This run uses the ASAP7 PDK with modified .lib files. The gates' delay, capacitance and power values were changed, so the results differ from those of the original ASAP7. The other PDK files (.lef, .gds, wire RC) are unchanged.

[config.mk]
export PLATFORM = asap7
export DESIGN_NAME = siso_frame_arbiter
export DESIGN_NICKNAME = d
export VERILOG_FILES = /design/src/rtl/siso_frame_arbiter.sv
export SDC_FILE = /design/constraint.sdc
export NUM_CORES = 1
export LEC_CHECK = 0
export BUFFER_PORTS_ARGS = -buffer_cell BUFx3_ASAP7_75t_R
export CAP_MARGIN = 20
export CORE_MARGIN = 2.5
export CORE_UTILIZATION = 55
export CORNER = TC
export DETAILED_ROUTE_END_ITERATION = 10
export GPL_TIMING_DRIVEN = 0
export PLACE_DENSITY = 0.78
export SYNTH_ARGS = -nofsm -noshare
export SYNTH_HDL_FRONTEND = slang
export SYNTH_SLANG_ARGS = --single-unit
export TC_NLDM_LIB_FILES = /design/modified/asap7sc7p5t_AO_RVT_TT_nldm_211120.lib /design/modified/asap7sc7p5t_INVBUF_RVT_TT_nldm_220122.lib /design/modified/asap7sc7p5t_OA_RVT_TT_nldm_211120.lib /design/modified/asap7sc7p5t_SIMPLE_RVT_TT_nldm_211120.lib /design/modified/asap7sc7p5t_SEQ_RVT_TT_nldm_220123.lib
[constraint.sdc]
# times in ps, capacitances in fF
create_clock -name clk -period 420 [get_ports clk]
set_clock_uncertainty 10 [all_clocks]
set_input_delay 105 -clock clk [delete_from_list [all_inputs] [get_ports clk]]
set_output_delay 105 -clock clk [all_outputs]
set_load 1 [all_outputs]
[src/rtl/siso_frame_arbiter.sv]
// rtl/siso_frame_arbiter.sv - round-robin arbiter sharing one MSB-first serial channel between two requesters
module siso_frame_arbiter #(
  parameter int WIDTH = 8,
  parameter int GAP   = 1
) (
  input  logic             clk,
  input  logic             rst,
  input  logic             req0_valid,
  input  logic [WIDTH-1:0] req0_data,
  output logic             req0_ready,
  input  logic             req1_valid,
  input  logic [WIDTH-1:0] req1_data,
  output logic             req1_ready,
  output logic             sout,
  output logic             sout_en,
  output logic             busy,
  output logic             grant_id,
  output logic             done
);

  localparam int CW = $clog2(WIDTH);
  localparam logic [CW-1:0] LAST = CW'(WIDTH - 1);
  localparam logic [3:0] GAP_LAST = (GAP > 0) ? 4'(GAP - 1) : 4'd0;

  typedef enum logic [1:0] {S_IDLE, S_SHIFT, S_GAP} state_t;

  state_t         state;
  logic [WIDTH-1:0] sreg;
  logic [CW-1:0]  cnt;
  logic [3:0]     gcnt;
  logic           ptr;     // 1: req1 wins a tie, 0: req0 wins a tie
  logic           grant0;
  logic           grant1;

  assign grant0 = req0_valid & (~req1_valid | ~ptr);
  assign grant1 = req1_valid & (~req0_valid | ptr);

  // Reset masks the handshake so a word is never consumed in a reset cycle.
  assign req0_ready = (state == S_IDLE) & ~rst & grant0;
  assign req1_ready = (state == S_IDLE) & ~rst & grant1;

  assign sout_en = (state == S_SHIFT);
  assign sout    = sout_en & sreg[WIDTH-1];
  assign busy    = (state != S_IDLE);
  assign done    = sout_en & (cnt == LAST);

  always_ff @(posedge clk) begin
    if (rst) begin
      state    <= S_IDLE;
      sreg     <= '0;
      cnt      <= '0;
      gcnt     <= '0;
      ptr      <= 1'b0;
      grant_id <= 1'b0;
    end else begin
      case (state)
        S_IDLE: begin
          if (req0_ready | req1_ready) begin
            sreg     <= req1_ready ? req1_data : req0_data;
            grant_id <= req1_ready;
            ptr      <= req0_ready;
            cnt      <= '0;
            state    <= S_SHIFT;
          end
        end
        S_SHIFT: begin
          sreg <= {sreg[WIDTH-2:0], 1'b0};
          if (cnt == LAST) begin
            cnt   <= '0;
            gcnt  <= '0;
            state <= (GAP == 0) ? S_IDLE : S_GAP;
          end else begin
            cnt <= cnt + 1'b1;
          end
        end
        S_GAP: begin
          if (gcnt == GAP_LAST) begin
            gcnt  <= '0;
            state <= S_IDLE;
          end else begin
            gcnt <= gcnt + 1'b1;
          end
        end
        default: state <= S_IDLE;
      endcase
    end
  end

endmodule

[asap7_excerpts/config.mk]
# From asap7/config.mk (excerpt)
# The design's config.mk overrides what is set with ?=.
export DONT_USE_CELLS          = *x1p*_ASAP7* *xp*_ASAP7*
export DONT_USE_CELLS          += SDF* ICG*
export MIN_ROUTING_LAYER       ?= M2
export MIN_CLK_ROUTING_LAYER   ?= M4
export MAX_ROUTING_LAYER       ?= M7
[asap7_excerpts/tech.lef]
# From asap7/lef/asap7_tech_1x_201209.lef (excerpt)
LAYER M2
  TYPE ROUTING ;
  DIRECTION HORIZONTAL ;
  WIDTH 0.018 ;
  PITCH 0.045 0.036 ;
END M2
LAYER M3
  TYPE ROUTING ;
  DIRECTION VERTICAL ;
  PITCH 0.036 ;
  WIDTH 0.018 ;
END M3
LAYER M4
  TYPE ROUTING ;
  DIRECTION HORIZONTAL ;
  PITCH 0.048 ;
  WIDTH 0.024 ;
END M4
LAYER M5
  TYPE ROUTING ;
  DIRECTION VERTICAL ;
  PITCH 0.048 ;
  WIDTH 0.024 ;
END M5
LAYER M6
  TYPE ROUTING ;
  DIRECTION HORIZONTAL ;
  PITCH 0.064 ;
  WIDTH 0.032 ;
END M6
LAYER M7
  TYPE ROUTING ;
  DIRECTION VERTICAL ;
  PITCH 0.064 ;
  WIDTH 0.032 ;
  TYPE ROUTING ;
  DIRECTION VERTICAL ;
END M7
# From asap7/lef/asap7sc7p5t_28_R_1x_220121a.lef (excerpt)
SITE asap7sc7p5t
  CLASS CORE ;
  SIZE 0.054 BY 0.270 ;
END asap7sc7p5t
[asap7_excerpts/setRC.tcl]
# From asap7/setRC.tcl (excerpt)
# kohm/um and fF/um, for estimates until the routed wires are extracted.
set_layer_rc -layer M2 -resistance 4.62311E-02 -capacitance 1.84542E-01
set_layer_rc -layer M3 -resistance 3.63251E-02 -capacitance 1.53955E-01
set_layer_rc -layer M4 -resistance 2.03083E-02 -capacitance 1.89434E-01
set_layer_rc -layer M5 -resistance 1.93005E-02 -capacitance 1.71593E-01
set_layer_rc -layer M6 -resistance 1.18619E-02 -capacitance 1.76146E-01
set_layer_rc -layer M7 -resistance 1.25311E-02 -capacitance 1.47030E-01
set_wire_rc -signal -resistance 3.23151E-02 -capacitance 1.73323E-01
set_wire_rc -clock -resistance 5.13971E-02 -capacitance 1.44549E-01
[asap7_excerpts/modified/cells.lib]
/* modified .lib (not the original values) */
/* Excerpt of the modified library that the flow read. Cells: for some kinds of gate, the type with
   the most instances after synthesis (run 1). It also covers part of the worst setup path after
   synthesis (run 1). Some of that path's arcs have their delay table, with only the index points
   near the path's slews and loads. The other tables are samples, cut to their first index points.
   All files have the units and conditions of the first. Other cells, attributes and tables are
   omitted. */
/* /design/modified/asap7sc7p5t_AO_RVT_TT_nldm_211120.lib (modified) */
library (asap7sc7p5t_AO_RVT_TT_nldm_211120) {
  delay_model : table_lookup;
  capacitive_load_unit (1,ff);
  leakage_power_unit : "1pW";
  time_unit : "1ps";
  voltage_unit : "1V";
  nom_voltage : 0.7;
  lu_table_template (delay_template_7x7_x1) {
    variable_1 : input_net_transition;
    variable_2 : total_output_net_capacitance;
  }
  power_lut_template (power_template_7x7_x1) {
    variable_1 : input_transition_time;
    variable_2 : total_output_net_capacitance;
  }
  cell (AO21x1_ASAP7_75t_R) {
    area : 0.08748;
    leakage_power () {
      value : 90.9998;
    }
    pin (Y) {
      direction : output;
      function : "(A1 * A2) + (B)";
      timing () {
        related_pin : "A1";
        timing_sense : positive_unate;
        timing_type : combinational;
        cell_rise (delay_template_7x7_x1) {
          index_1 ("5, 10, 20");
          index_2 ("0.72, 1.44");
          values ( \
            "14.9774, 17.917", \
            "15.9726, 18.9108", \
            "17.8006, 20.742" \
          );
        }
      }
      internal_power () {
        related_pin : "B";
        when : "(!A1 * !A2)";
        rise_power (power_template_7x7_x1) {
          index_1 ("5, 10");
          index_2 ("0.72, 1.44");
          values ( \
            "0.0626646, 0.0651781", \
            "0.0600854, 0.0624569" \
          );
        }
      }
    }
    pin (A1) {
      direction : input;
      capacitance : 0.67279;
      rise_capacitance : 0.67279;
      fall_capacitance : 0.66245;
    }
    pin (A2) {
      direction : input;
      capacitance : 0.689724;
      rise_capacitance : 0.689724;
      fall_capacitance : 0.689228;
    }
    pin (B) {
      direction : input;
      capacitance : 0.690592;
      rise_capacitance : 0.683057;
      fall_capacitance : 0.690592;
    }
  }
}
/* /design/modified/asap7sc7p5t_INVBUF_RVT_TT_nldm_220122.lib (modified) */
library (asap7sc7p5t_INVBUF_RVT_TT_nldm_211120) {
  lu_table_template (delay_template_7x7_x1) {
    variable_1 : input_net_transition;
    variable_2 : total_output_net_capacitance;
  }
  power_lut_template (power_template_7x7_x1) {
    variable_1 : input_transition_time;
    variable_2 : total_output_net_capacitance;
  }
  cell (BUFx2_ASAP7_75t_R) {
    area : 0.0729;
    leakage_power () {
      value : 62.756;
    }
    pin (Y) {
      direction : output;
      function : "A";
      timing () {
        related_pin : "A";
        timing_sense : positive_unate;
        timing_type : combinational;
        cell_rise (delay_template_7x7_x1) {
          index_1 ("5, 10, 20");
          index_2 ("1.44, 2.88, 5.76");
          values ( \
            "26.2228, 31.3569, 40.6085", \
            "28.9754, 34.0016, 43.4228", \
            "33.9778, 39.038, 48.2487" \
          );
        }
      }
    }
    pin (A) {
      direction : input;
      capacitance : 0.577021;
      rise_capacitance : 0.577021;
      fall_capacitance : 0.576968;
    }
  }
  cell (INVx1_ASAP7_75t_R) {
    area : 0.04374;
    leakage_power () {
      value : 43.9966;
    }
    pin (Y) {
      direction : output;
      function : "!A";
      timing () {
        related_pin : "A";
        timing_sense : negative_unate;
        timing_type : combinational;
        cell_rise (delay_template_7x7_x1) {
          index_1 ("5, 10");
          index_2 ("1.44, 2.88, 5.76, 11.52");
          values ( \
            "13.7777, 21.8057, 37.7658, 69.5675", \
            "16.2623, 24.2381, 40.2332, 72.0181" \
          );
        }
      }
      internal_power () {
        related_pin : "A";
        rise_power (power_template_7x7_x1) {
          index_1 ("5, 10, 20");
          index_2 ("0.72, 1.44, 2.88");
          values ( \
            "0.110634, 0.113529, 0.115484", \
            "0.105776, 0.108507, 0.109343", \
            "0.104072, 0.105798, 0.10923" \
          );
        }
      }
    }
    pin (A) {
      direction : input;
      capacitance : 0.805906;
      rise_capacitance : 0.805906;
      fall_capacitance : 0.805541;
    }
  }
}
/* /design/modified/asap7sc7p5t_OA_RVT_TT_nldm_211120.lib (modified) */
library (asap7sc7p5t_OA_RVT_TT_nldm_211120) {
  lu_table_template (delay_template_7x7_x1) {
    variable_1 : input_net_transition;
    variable_2 : total_output_net_capacitance;
  }
  cell (OA21x2_ASAP7_75t_R) {
    area : 0.10206;
    pin (Y) {
      direction : output;
      function : "(A1 * B) + (A2 * B)";
      timing () {
        related_pin : "A2";
        timing_sense : positive_unate;
        timing_type : combinational;
        cell_rise (delay_template_7x7_x1) {
          index_1 ("20, 40, 80");
          index_2 ("1.44, 2.88");
          values ( \
            "34.8633, 40.0166", \
            "42.3365, 47.5604", \
            "52.1554, 57.4191" \
          );
        }
      }
    }
    pin (A1) {
      direction : input;
      capacitance : 0.64898;
      rise_capacitance : 0.64016;
      fall_capacitance : 0.64898;
    }
    pin (A2) {
      direction : input;
      capacitance : 0.684322;
      rise_capacitance : 0.683191;
      fall_capacitance : 0.684322;
    }
    pin (B) {
      direction : input;
      capacitance : 0.670005;
      rise_capacitance : 0.670005;
      fall_capacitance : 0.66118;
    }
  }
  cell (OAI22x1_ASAP7_75t_R) {
    area : 0.1458;
    leakage_power () {
      value : 100.288;
    }
    pin (Y) {
      direction : output;
      function : "(!A1 * !A2) + (!B1 * !B2)";
    }
    pin (A1) {
      direction : input;
      capacitance : 1.25222;
      rise_capacitance : 1.23344;
      fall_capacitance : 1.25222;
    }
    pin (A2) {
      direction : input;
      capacitance : 1.41359;
      rise_capacitance : 1.41359;
      fall_capacitance : 1.41136;
    }
    pin (B1) {
      direction : input;
      capacitance : 1.14514;
      rise_capacitance : 1.14317;
      fall_capacitance : 1.14514;
    }
    pin (B2) {
      direction : input;
      capacitance : 1.31249;
      rise_capacitance : 1.31249;
      fall_capacitance : 1.29437;
    }
  }
}
/* /design/modified/asap7sc7p5t_SIMPLE_RVT_TT_nldm_211120.lib (modified) */
library (asap7sc7p5t_SIMPLE_RVT_TT_nldm_211120) {
  lu_table_template (delay_template_7x7_x1) {
    variable_1 : input_net_transition;
    variable_2 : total_output_net_capacitance;
  }
  cell (AND4x1_ASAP7_75t_R) {
    area : 0.10206;
    leakage_power () {
      value : 58.9618;
    }
    pin (Y) {
      direction : output;
      function : "(A * B * C * D)";
      timing () {
        related_pin : "D";
        timing_sense : positive_unate;
        timing_type : combinational;
        cell_rise (delay_template_7x7_x1) {
          index_1 ("5, 10, 20, 40");
          index_2 ("0.72, 1.44, 2.88");
          values ( \
            "28.7009, 32.7365, 39.5133", \
            "29.582, 33.6172, 40.3888", \
            "31.0937, 35.1223, 41.8894", \
            "33.6165, 37.6984, 44.489" \
          );
        }
      }
    }
    pin (A) {
      direction : input;
      capacitance : 0.630297;
      rise_capacitance : 0.629071;
      fall_capacitance : 0.630297;
    }
    pin (B) {
      direction : input;
      capacitance : 0.585672;
      rise_capacitance : 0.585672;
      fall_capacitance : 0.573639;
    }
    pin (C) {
      direction : input;
      capacitance : 0.582262;
      rise_capacitance : 0.582262;
      fall_capacitance : 0.568255;
    }
    pin (D) {
      direction : input;
      capacitance : 0.601846;
      rise_capacitance : 0.601846;
      fall_capacitance : 0.58809;
    }
  }
  cell (NAND2x1_ASAP7_75t_R) {
    area : 0.08748;
    leakage_power () {
      value : 57.4784;
    }
    pin (Y) {
      direction : output;
      function : "(!A) + (!B)";
      timing () {
        related_pin : "A";
        timing_sense : negative_unate;
        timing_type : combinational;
        cell_rise (delay_template_7x7_x1) {
          index_1 ("5, 10, 20");
          index_2 ("0.72, 1.44, 2.88");
          values ( \
            "14.943, 19.2115, 27.5368", \
            "17.4132, 21.8218, 30.1193", \
            "22.681, 27.0065, 35.4069" \
          );
        }
      }
    }
    pin (A) {
      direction : input;
      capacitance : 1.28724;
      rise_capacitance : 1.28724;
      fall_capacitance : 1.24016;
    }
    pin (B) {
      direction : input;
      capacitance : 1.28743;
      rise_capacitance : 1.2855;
      fall_capacitance : 1.28743;
    }
  }
  cell (NOR2x1_ASAP7_75t_R) {
    area : 0.08748;
    leakage_power () {
      value : 48.4171;
    }
    pin (Y) {
      direction : output;
      function : "(!A * !B)";
      timing () {
        related_pin : "A";
        timing_sense : negative_unate;
        timing_type : combinational;
        cell_rise (delay_template_7x7_x1) {
          index_1 ("5, 10, 20");
          index_2 ("0.72, 1.44");
          values ( \
            "9.8759, 12.8614", \
            "11.4759, 14.4849", \
            "14.0162, 17.3645" \
          );
        }
      }
    }
    pin (A) {
      direction : input;
      capacitance : 0.931265;
      rise_capacitance : 0.896281;
      fall_capacitance : 0.931265;
    }
    pin (B) {
      direction : input;
      capacitance : 0.945977;
      rise_capacitance : 0.945977;
      fall_capacitance : 0.94368;
    }
  }
  cell (OR5x1_ASAP7_75t_R) {
    area : 0.11664;
    leakage_power () {
      value : 50.7026;
    }
    pin (Y) {
      direction : output;
      function : "(A) + (B) + (C) + (D) + (E)";
      timing () {
        related_pin : "A";
        timing_sense : positive_unate;
        timing_type : combinational;
        cell_rise (delay_template_7x7_x1) {
          index_1 ("5, 10, 20");
          index_2 ("0.72, 1.44, 2.88");
          values ( \
            "20.015, 23.9314, 31.1241", \
            "22.1102, 25.9956, 33.1672", \
            "26.1148, 29.9712, 37.1165" \
          );
        }
      }
    }
    pin (A) {
      direction : input;
      capacitance : 0.568327;
      rise_capacitance : 0.568327;
      fall_capacitance : 0.566827;
    }
    pin (B) {
      direction : input;
      capacitance : 0.516634;
      rise_capacitance : 0.503972;
      fall_capacitance : 0.516634;
    }
    pin (C) {
      direction : input;
      capacitance : 0.514807;
      rise_capacitance : 0.501781;
      fall_capacitance : 0.514807;
    }
    pin (D) {
      direction : input;
      capacitance : 0.5155;
      rise_capacitance : 0.502745;
      fall_capacitance : 0.5155;
    }
    pin (E) {
      direction : input;
      capacitance : 0.556538;
      rise_capacitance : 0.54286;
      fall_capacitance : 0.556538;
    }
  }
  cell (XNOR2x2_ASAP7_75t_R) {
    area : 0.16038;
    leakage_power () {
      value : 156.114;
    }
    pin (Y) {
      direction : output;
      function : "(A * B) + (!A * !B)";
      timing () {
        related_pin : "A";
        timing_sense : positive_unate;
        timing_type : combinational;
        when : "B";
        cell_rise (delay_template_7x7_x1) {
          index_1 ("5, 10");
          index_2 ("1.44, 2.88");
          values ( \
            "29.0473, 33.9495", \
            "30.5789, 35.4804" \
          );
        }
      }
    }
    pin (A) {
      direction : input;
      capacitance : 0.972655;
      rise_capacitance : 0.968393;
      fall_capacitance : 0.972655;
    }
    pin (B) {
      direction : input;
      capacitance : 0.940348;
      rise_capacitance : 0.940348;
      fall_capacitance : 0.83577;
    }
  }
}
/* /design/modified/asap7sc7p5t_SEQ_RVT_TT_nldm_220123.lib (modified) */
library (asap7sc7p5t_SEQ_RVT_TT_nldm_220123) {
  lu_table_template (delay_template_7x7) {
    variable_1 : input_net_transition;
    variable_2 : total_output_net_capacitance;
  }
  power_lut_template (passive_power_template_7x1) {
    variable_1 : input_transition_time;
  }
  cell (DFFHQNx1_ASAP7_75t_R) {
    area : 0.2916;
    leakage_power () {
      value : 103.382;
    }
    pin (QN) {
      direction : output;
      function : "IQN";
      timing () {
        related_pin : "CLK";
        timing_sense : non_unate;
        timing_type : rising_edge;
        cell_rise (delay_template_7x7) {
          index_1 ("5, 10");
          index_2 ("0.72, 1.44");
          values ( \
            "46.8856, 51.7585", \
            "48.6113, 53.4897" \
          );
        }
      }
    }
    pin (CLK) {
      direction : input;
      capacitance : 0.550694;
      rise_capacitance : 0.550382;
      fall_capacitance : 0.550694;
      internal_power () {
        when : "(!D * !QN)";
        fall_power (passive_power_template_7x1) {
          index_1 ("5, 10");
          values ( \
            "0.395948, 0.393579" \
          );
        }
      }
    }
    pin (D) {
      direction : input;
      capacitance : 0.648234;
      rise_capacitance : 0.648234;
      fall_capacitance : 0.644619;
    }
    ff (IQN,IQNN) {
      clocked_on : "CLK";
      next_state : "!D";
    }
  }
}
The following results are with the modified .lib, not the original.
# Cells and area after synthesis (run 1), for the excerpt's cell types
synth_cells_by_type:
  columns: ["cell_type", "n", "total_area_um2"]
  rows:
  - ["INVx1", 26, 1.137]
  - ["DFFHQNx1", 19, 5.540]
  - ["AO21x1", 13, 1.137]
  - ["OR5x1", 8, 0.933]
  - ["OAI22x1", 7, 1.021]
  - ["BUFx2", 7, 0.510]
  - ["NOR2x1", 6, 0.525]
  - ["OA21x2", 5, 0.510]
  - ["NAND2x1", 4, 0.350]
  - ["AND4x1", 3, 0.306]
  - ["XNOR2x2", 1, 0.160]
  - ["types not in the excerpt (17)", 43, 4.768]
  - ["total", 142, 16.898]

# Slew, load and delay along the worst setup path after synthesis (run 1)
# Ideal clock, no wire load.
synth_launch:
  path_kind: "in2out"
  input_arrival_ps: 105.0
synth_arcs:
  columns: ["cell_type", "arc", "edges", "in_slew_ps", "fanout", "load_cap_fF", "cell_delay_ps", "out_arrival_ps"]
  rows:
  - ["INVx1", "A to Y", "fall to rise", 0.0, 10, 5.31, 32.8, 137.8]
  - ["OA21x2", "A2 to Y", "rise to rise", 67.9, 1, 0.60, 46.1, 183.9]
  - ["AND4x1", "D to Y", "rise to rise", 14.4, 1, 0.58, 29.4, 213.4]
  - ["BUFx2", "A to Y", "rise to rise", 13.3, 3, 2.98, 36.0, 249.4]
synth_path_end:
  arrival_ps: 249.4
  required_ps: 305.0
  setup_slack_ps: 55.6

The following results are with the modified .lib, not the original.
==> run summary, run 1 <==
Slew Limit Fails = 0
Iter 0 DRT Violations = 36
Root Buffer = BUFx2
CTS tree = done
Detail Placement HPWL = 298.2 um
area leader, netlist = DFFHQNx1
unrepaired setup endpoints after global routing = true
clock network power share = 23.6%
Core Box Area = 27.98 um^2
Antenna Cells = 0
pwr dens = 4487 mW/mm^2
area delta synth->final = 32.96%
DR vias/cell = 6.473
most common cell after layout, fill and taps aside = BUFx3
Max Cap Viol = 0
row count = 19
first-pass GRT wire length = 609 um
Worst setup SP type = flip-flop
drt total wl = 386 um
outcome = complete, but fails checks
post-synthesis register bit count = 19
num ports = 27
M3 routed WL = 183 um
Worst VDD drop = 0.002775 V
Switching Share = 40.73%
Flop pwr share = 43.2%
period utilization = 107.3%
All-Layer GR Usage = 4.126%
Worst Setup End Kind = output port
Syn. warnings = 1
# placed instances = 206
routability cong. = 0.4917
commonest non-fill, non-tap cells in the layout = 39 x BUFx3, 24 x INVx1, 19 x DFFHQNx1, 13 x AO21x1, 9 x BUFx2
Min-Delay Path Class = reg -> reg
Syn Inst Count = 142
# port buffers = 26
Finished Layout Cells = 226
layout cell share with drive strength beyond 1 = 44.68%
vias in the first global route = 1384
H-Tree Depth = 1
Avg Inst Size Synth = 0.1190 um^2
Die W = 10.54 um
Initial Utilization = 60.40%
Netlist Area Pre-Place = 16.90 um^2
failing checks = setup timing
latest clock arrival within the worst-skew pair = 75 ps
area share of the largest cell type after synthesis = 32.79%
Die Height = 10.54 um
largest net degree at the start of global routing = 11
Worst Path Arrival = 336 ps
CP max FO = 4
max_slew headroom = 71.44%
die area = 111.1 um^2
WL M4 = 42 um
grt ovf = 0
M2 wire length = 132 um
DR vias = 1463
Top FF cell, synth = DFFHQNx1
Clock Sinks = 19
leakage dissipation = 11.69 nW
CTS clk-pin slew, worst paths = 56 ps
largest cells by area after synthesis = DFFHQNx1 33%, AO21x1 6.7%, INVx1 6.7%, OAI22x1 6.0%, OR5x1 5.5%
combinational power share = 33.1%
syn nets = 162
Clock Path Buffers = 2
sw power = 0.00004106 W
Worst Tran Pin Value = 91.39 ps
Async SR Flop Fraction = 0%
Routed Antenna Nets = 0
drt pass-1 iters = 2
final setup vio count = 4
CTS Buf Count = 3
internal power = 0.00005975 W
minimum clock period = 450.8 ps
sequential element share of the synthesized area = 32.79%
CP Class = reg -> out
setup TNS = -94.56 ps
Final Hold Vio Count = 0
Fmax achieved = 2.218 GHz
DRC = 0
post-synth cell types = 28
wire per inst = 1.708 um
Final #Nets = 209
Final WS setup = -30.80 ps
CP Data Required Time = 305 ps
[cells by family (layout without fill, tap and decap cells)]
group                     count (synthesis)  in the layout  share of synthesized area (%)
AOI/OAI and AO/OA                        42             42                          28.56
xor gates and xnor gates                  1              1                         0.9491
DFF                                      19             19                          32.79
and+or+nand+nor                          41             41                          24.25
buffers and inverters                    39             85                          13.46
[final timing paths]
check,slack [ps],from,cells past startpoint,to
worst min register to register,49,sreg[4],1,sreg[4]
worst max-delay path,-31,state[0],6,req1_ready
worst max register to register,40,state[0],9,sreg[7]
worst min-delay path,49,sreg[4],1,sreg[4]
[critical path, cell delays in order (launching register included)]
cell and delay (ps):
DFFHQNx1 65, BUFx6f 36, BUFx6f 31, NAND2x2 14, OR4x2 64, INVx3 19, BUFx6f 29
[power by group through the flow]
stage,sequential (W),clock [W],combinational [W]
6_report,0.0000436,0.0000238,0.0000334
3_3_place_gp,0.0000450,0,0.0000288
5_1_grt,0.0000438,0.0000260,0.0000351
4_1_cts,0.0000434,0.0000239,0.0000306
3_5_place_dp,0.0000451,0,0.0000290
2_1_floorplan,0.0000447,0,0.0000223
[Yosys cell counts, drive strengths merged, types with 4 or more instances]
cell type / n
AO21: 13
NOR2: 6
DFFHQN: 19
NAND2: 5
OA211: 7
AOI21: 6
OR3: 6
OA21: 5
INV: 29
OAI22: 7
OR4: 4
OR5: 8
BUF: 10
[sequential cells by signal, summed over array words and instances, names as in the netlist]
| name | count |
|---|---|
| ptr | 1 |
| cnt | 3 |
| gcnt | 4 |
| state | 2 |
| grant_id | 1 |
| sreg | 8 |
[area by class of cell]
type	count	area [um^2]
repair buffers	43	3.995
flip-flops and latches	19	5.540
multi-input cells	84	9.200
plain buffers	9	0.9477
inverters	29	1.385
fillers	149	5.511
clock buffers	4	0.2916
well taps	38	1.108
[repair_timing]
| item | 4_1_cts | 5_1_grt |
|---|---|---|
| cloned | 0 | 0 |
| setup buffers | 9 | 8 |
| gates resized for setup | 5 | 8 |
| hold buffers | 0 | 0 |
| endpoints found under the hold margin | 0 | 0 |
| pin swaps | 3 | 4 |
| setup endpoints to repair | 5 | 5 |
[stage by stage]
| step | util (%) | setup WS [ps] | instance area (um^2) | hold WS, ps | total power, W |
|---|---|---|---|---|---|
| finish | 80.30 | -30.80 | 22.47 | 48.75 | 0.0001008 |
| global route | 80.30 | -44.33 | 22.47 | 48.92 | 0.0001049 |
| CTS | 76.50 | -27.98 | 21.40 | 48.35 | 0.00009799 |
| floorplan | - | 55.59 | 16.90 | 46.69 | 0.00006701 |
| global placement | 72.49 | -19.07 | 20.28 | 48.62 | 0.00007378 |
| detailed placement | 72.49 | -20.24 | 20.28 | 49.30 | 0.00007408 |
[layer usage]
layer | global-route usage [%] | share of wire (%) | vias to the layer above
M7 | 0 | 0 | -
M6 | 0 | 0 | 0
M5 | 1.934 | 7.3 | 0
M4 | 2.095 | 11 | 22
M3 | 8.190 | 47 | 87
M2 | 7.885 | 34 | 768
M1 | - | - | 586
(Power assumes the default switching activity.)
==> inputs of run 2 (changes only) <==
==> constraint.sdc (replaced) <==
# times in ps, capacitances in fF
create_clock -name clk -period 420 [get_ports clk]
set_clock_uncertainty 10 [all_clocks]
set_input_delay 0 -clock clk [delete_from_list [all_inputs] [get_ports clk]]
set_output_delay 0 -clock clk [all_outputs]
set_load 1 [all_outputs]
The following results are with the modified .lib, not the original.
==> run summary, run 2 (synthesized netlist as in run 1, its figures left out) <==
Clock Path Buffers = 2
max_slew headroom = 71.40%
Hold Buf Count CTS = 23
leakage dissipation = 10.70 nW
# port buffers = 26
CTS tree = done
DR vias = 1477
Finished Layout Cells = 233
commonest non-fill, non-tap cells in the layout = 34 x BUFx2, 26 x INVx1, 26 x BUFx3, 19 x DFFHQNx1, 13 x AO21x1
Root Buffer = BUFx2
Biggest register = sreg
H-Tree Depth = 1
drt pass-1 iters = 2
Max Cap Viol = 0
wire per inst = 1.661 um
Worst VDD drop = 0.002799 V
Worst Setup End Kind = flip-flop
Die W = 10.54 um
first-pass GRT wire length = 631 um
vias in the first global route = 1421
most common cell after layout, fill and taps aside = BUFx2
Slew Limit Fails = 0
minimum clock period = 379.3 ps
area delta synth->final = 31.67%
DR vias/cell = 6.339
Worst setup SP type = flip-flop
pwr dens = 4492 mW/mm^2
CP max FO = 10
Multi-input gate area = 9.083 um^2
Clock Sinks = 19
Final #Nets = 216
unrepaired setup endpoints after global routing = false
num ports = 27
CTS clk-pin slew, worst paths = 54 ps
Min-Delay Path Class = in -> reg
post-cts gate resize count = 0
post-CTS setup buffers = 0
period utilization = 90.31%
Worst Path Arrival = 429 ps
Final Power = 0.00009994 W
CP Class = reg -> reg
drt total wl = 387 um
die area = 111.1 um^2
Routed Antenna Nets = 0
All-Layer GR Usage = 4.263%
outcome = completed
Die Height = 10.54 um
largest net degree at the start of global routing = 11
# placed instances = 206
CTS Buf Count = 3
row count = 19
Antenna Cells = 0
layout cell share with drive strength beyond 1 = 44.62%
CP Data Required Time = 470 ps
Initial Utilization = 60.40%
latest clock arrival within the worst-skew pair = 76 ps
register area = 5.540 um^2
setup TNS = 0 ps
Final Hold Vio Count = 0
DRC = 0
Detail Placement HPWL = 298.2 um
biggest regs = sreg (8), gcnt (4), cnt (3)
Fmax achieved = 2.637 GHz
Core Box Area = 27.98 um^2
dpl ws = 87.92 ps
final setup vio count = 0
Hold Slack = 10.60 ps
grt ovf = 0
max reg flops = 8
number of fill cells in the layout = 139
Worst Tran Pin Value = 91.51 ps
routability cong. = 0.4917
Iter 0 DRT Violations = 11
Final WS setup = 40.71 ps
-- run 2: cell types whose count changed in the layout (fill, tap and decap cells not counted) --
cell and change:
BUFx2 +25, INVx2 -1, NOR2x2 -1, NAND2x2 -1, INVx1 +2, INVx4 -1, NAND2x1 +1, BUFx6f -5
BUFx3 -13, NOR2x1 +1
-- run 2: area by class of cell --
class	count	area share [%]
repair buffers	49	17.76
inverters	29	5.963
flip-flops and latches	19	24.90
well taps	38	4.980
clock buffers	4	1.311
plain buffers	10	4.259
multi-input cells	84	40.83
-- run 2: power by group --
group | internal, W | total [W] | switching, W
clock network | 0.00000549 | 0.0000239 | 0.0000184
registers | 0.0000402 | 0.0000435 | 0.00000332
logic | 0.0000136 | 0.0000325 | 0.0000189
total | 0.0000593 | 0.0000999 | 0.0000406
-- run 2: critical path: stages (launching register included) --
cell and delay (ps):
DFFHQNx1 64, BUFx6f 43, INVx2 24, NAND2x1 27, BUFx2 63, OA211x2 72, BUFx2 36, OAI22x1 22
-- run 2: stage by stage --
| stage | cell area, um^2 | utilization (%) |
|---|---|---|
| 4_1_cts | 22.25 | 79.52 |
| 5_1_grt | 22.25 | 79.52 |
| 3_3_place_gp | 20.28 | 72.49 |
| 3_5_place_dp | 20.28 | 72.49 |
| 2_1_floorplan | 16.90 | - |
| 6_report | 22.25 | 79.52 |
-- run 2: metal layers --
layer / track usage [%] / part of all wire [%] / routed length, um / up-vias
M6: 0 / 0 / 0 / 0
M7: 0 / 0 / 0 / -
M4: 2.131 / 9.8 / 38 / 22
M3: 8.871 / 49 / 191 / 78
M5: 1.715 / 6.2 / 24 / 0
M2: 7.950 / 34 / 133 / 777
M1: - / - / - / 600
-- run 2: worst paths after layout --
path	endpoint	cells after the start	slack, ps	from
setup reg to reg	sreg[5]	7	41	state[0]
setup / recovery	sreg[5]	7	41	state[0]
hold reg to reg	sreg[0]	1	49	sreg[0]
hold / removal	gcnt[0]	4	11	rst
==> inputs of run 3 (changes only) <==
--- a/config.mk
+++ b/config.mk
@@ -5,14 +5,14 @@
 export SDC_FILE = /design/constraint.sdc
 export NUM_CORES = 1
 export LEC_CHECK = 0
-export BUFFER_PORTS_ARGS = -buffer_cell BUFx3_ASAP7_75t_R
 export CAP_MARGIN = 20
 export CORE_MARGIN = 2.5
 export CORE_UTILIZATION = 55
 export CORNER = TC
 export DETAILED_ROUTE_END_ITERATION = 10
+export DONT_BUFFER_PORTS = 1
 export GPL_TIMING_DRIVEN = 0
-export PLACE_DENSITY = 0.78
+export PLACE_DENSITY = 0.7
 export SYNTH_ARGS = -nofsm -noshare
 export SYNTH_HDL_FRONTEND = slang
 export SYNTH_SLANG_ARGS = --single-unit
The following results are with the modified .lib, not the original.
==> run summary, run 3 (synthesized netlist as in run 1, its figures left out) <==
All-Layer GR Usage = 4.299%
reg2reg end = sreg[6]
Max Cap Viol = 0
Routed Antenna Nets = 0
most common cell after layout, fill and taps aside = BUFx2
Clock Sinks = 19
period utilization = 96.91%
hold path cells = 5
wire per inst = 1.763 um
DRC = 0
CP max FO = 10
drt total wl = 402 um
CTS Buf Count = 3
M3 Resource Use GR = 7.864%
r2r setup slk = 13 ps
Core Box Area = 27.98 um^2
DR vias/cell = 6.373
Min-Delay Path Class = in -> reg
Antenna Cells = 0
Slew Limit Fails = 0
Fmax achieved = 2.457 GHz
layout cell share with drive strength beyond 1 = 43.16%
max_slew headroom = 71.71%
outcome = completed
drt pass-1 iters = 3
setup TNS = 0 ps
clock network power share = 24.8%
vias in the first global route = 1344
max reg flops = 8
Worst Path Arrival = 463 ps
CP Class = reg -> reg
Detail Placement HPWL = 282.6 um
CTS clk-pin slew, worst paths = 61 ps
Worst R2R Path Depth = 8
Hold Slack = 7.314 ps
Die Height = 10.54 um
Root Buffer = BUFx2
Clock Path Buffers = 2
Final #Nets = 211
Worst VDD drop = 0.002827 V
die area = 111.1 um^2
grt ovf = 0
FF-to-FF Start = state[0]
Final Hold Vio Count = 0
CTS tree = done
Hold Path Origin = req0_valid
routability cong. = 0.4928
M2 Resource Use GR = 7.914%
pwr dens = 4674 mW/mm^2
latest clock arrival within the worst-skew pair = 79 ps
leakage dissipation = 10.15 nW
CP Data Required Time = 476 ps
final setup vio count = 0
minimum clock period = 407.0 ps
combinational power share = 31.9%
H-Tree Depth = 1
Flop pwr share = 43.2%
DR vias = 1453
unrepaired setup endpoints after global routing = false
Worst Tran Pin Value = 90.53 ps
row count = 19
Switching Share = 42.35%
Worst setup SP type = flip-flop
commonest non-fill, non-tap cells in the layout = 53 x BUFx2, 26 x INVx1, 19 x DFFHQNx1, 13 x AO21x1, 8 x OR5x1
Die W = 10.54 um
Worst Setup End Kind = flip-flop
first-pass GRT wire length = 615 um
num ports = 27
sw power = 0.00004257 W
internal power = 0.00005794 W
biggest regs = sreg (8), gcnt (4), cnt (3)
Initial Utilization = 60.40%
Iter 0 DRT Violations = 40
# port buffers = 0
WHS Endpoint = cnt[0]
most crowded layer after global routing = M2
area delta synth->final = 27.27%
largest net degree at the start of global routing = 12
GR M4 Demand/Resource = 2.600%
Biggest register = sreg
[run 3: changes by cell type in the layout (fill, tap and decap cells not counted), sizes merged]
cell  change
INV       +1
BUF       -6
[run 3: how the worst max path moves through the flow]
stage               slack (ps)  cells past startpoint  startpoint  endpoint
finish                      13                      8    state[0]   sreg[6]
global route                 5                      8    state[1]   sreg[6]
CTS                          7                      8    state[0]   sreg[7]
detailed placement          88                      6    state[0]   sreg[1]
global placement            89                      6    state[0]   sreg[1]
floorplan                  112                      6    state[0]   sreg[1]
[run 3: per-stage QoR]
stage	setup slack, ps	cell area, um^2	util, %	total power, W	instances
final	12.98	21.51	76.86	0.0001005	228
after global routing	5.017	21.51	76.86	0.0001052	228
after CTS	6.710	21.49	76.81	0.00009978	228
after detailed placement	88.11	18.01	64.36	0.00006979	180
after global placement	88.92	18.01	64.36	0.00006943	180
after floorplan	112.2	16.90	-	0.00006701	142
[run 3: routing by layer]
| layer | routed length (um) | vias up |
|---|---|---|
| M7 | 0 | - |
| M6 | 0 | 2 |
| M5 | 42 | 2 |
| M4 | 52 | 32 |
| M3 | 174 | 94 |
| M2 | 132 | 733 |
| M1 | - | 590 |
[run 3: critical path, cell delays in order (launching register included)]
cell and delay [ps]:
DFFHQNx1 66, BUFx6f 42, NAND2x2 20, BUFx6f 39
OR5x1 61, OA211x2 55, BUFx2 35, OAI22x1 22
BUFx2 41
[run 3: repair_timing]
item / CTS / global route
endpoints found under the hold margin: 19 / 0
setup endpoints to repair: 0 / 4
gates resized for setup: 0 / 1
setup buffers: 0 / 0
hold buffers: 44 / 0
[run 3: final cells by class]
| class | count | area (um^2) |
|---|---|---|
| clock inverter | 1 | 0.05832 |
| timing repair buffer | 44 | 3.208 |
| multi-input combinational | 84 | 9.083 |
| clock buffer | 3 | 0.2187 |
| tap | 38 | 1.108 |
| inverter | 29 | 1.327 |
| buffer | 10 | 0.9623 |
| sequential | 19 | 5.540 |
| fill | 146 | 6.474 |
[run 3: power by group through the flow]
stage	sequential (W)	combinational, W	clock, W
floorplan	0.0000447	0.0000223	0
global placement	0.0000450	0.0000244	0
detailed placement	0.0000451	0.0000247	0
CTS	0.0000435	0.0000315	0.0000248
global route	0.0000437	0.0000336	0.0000279
finish	0.0000435	0.0000321	0.0000250
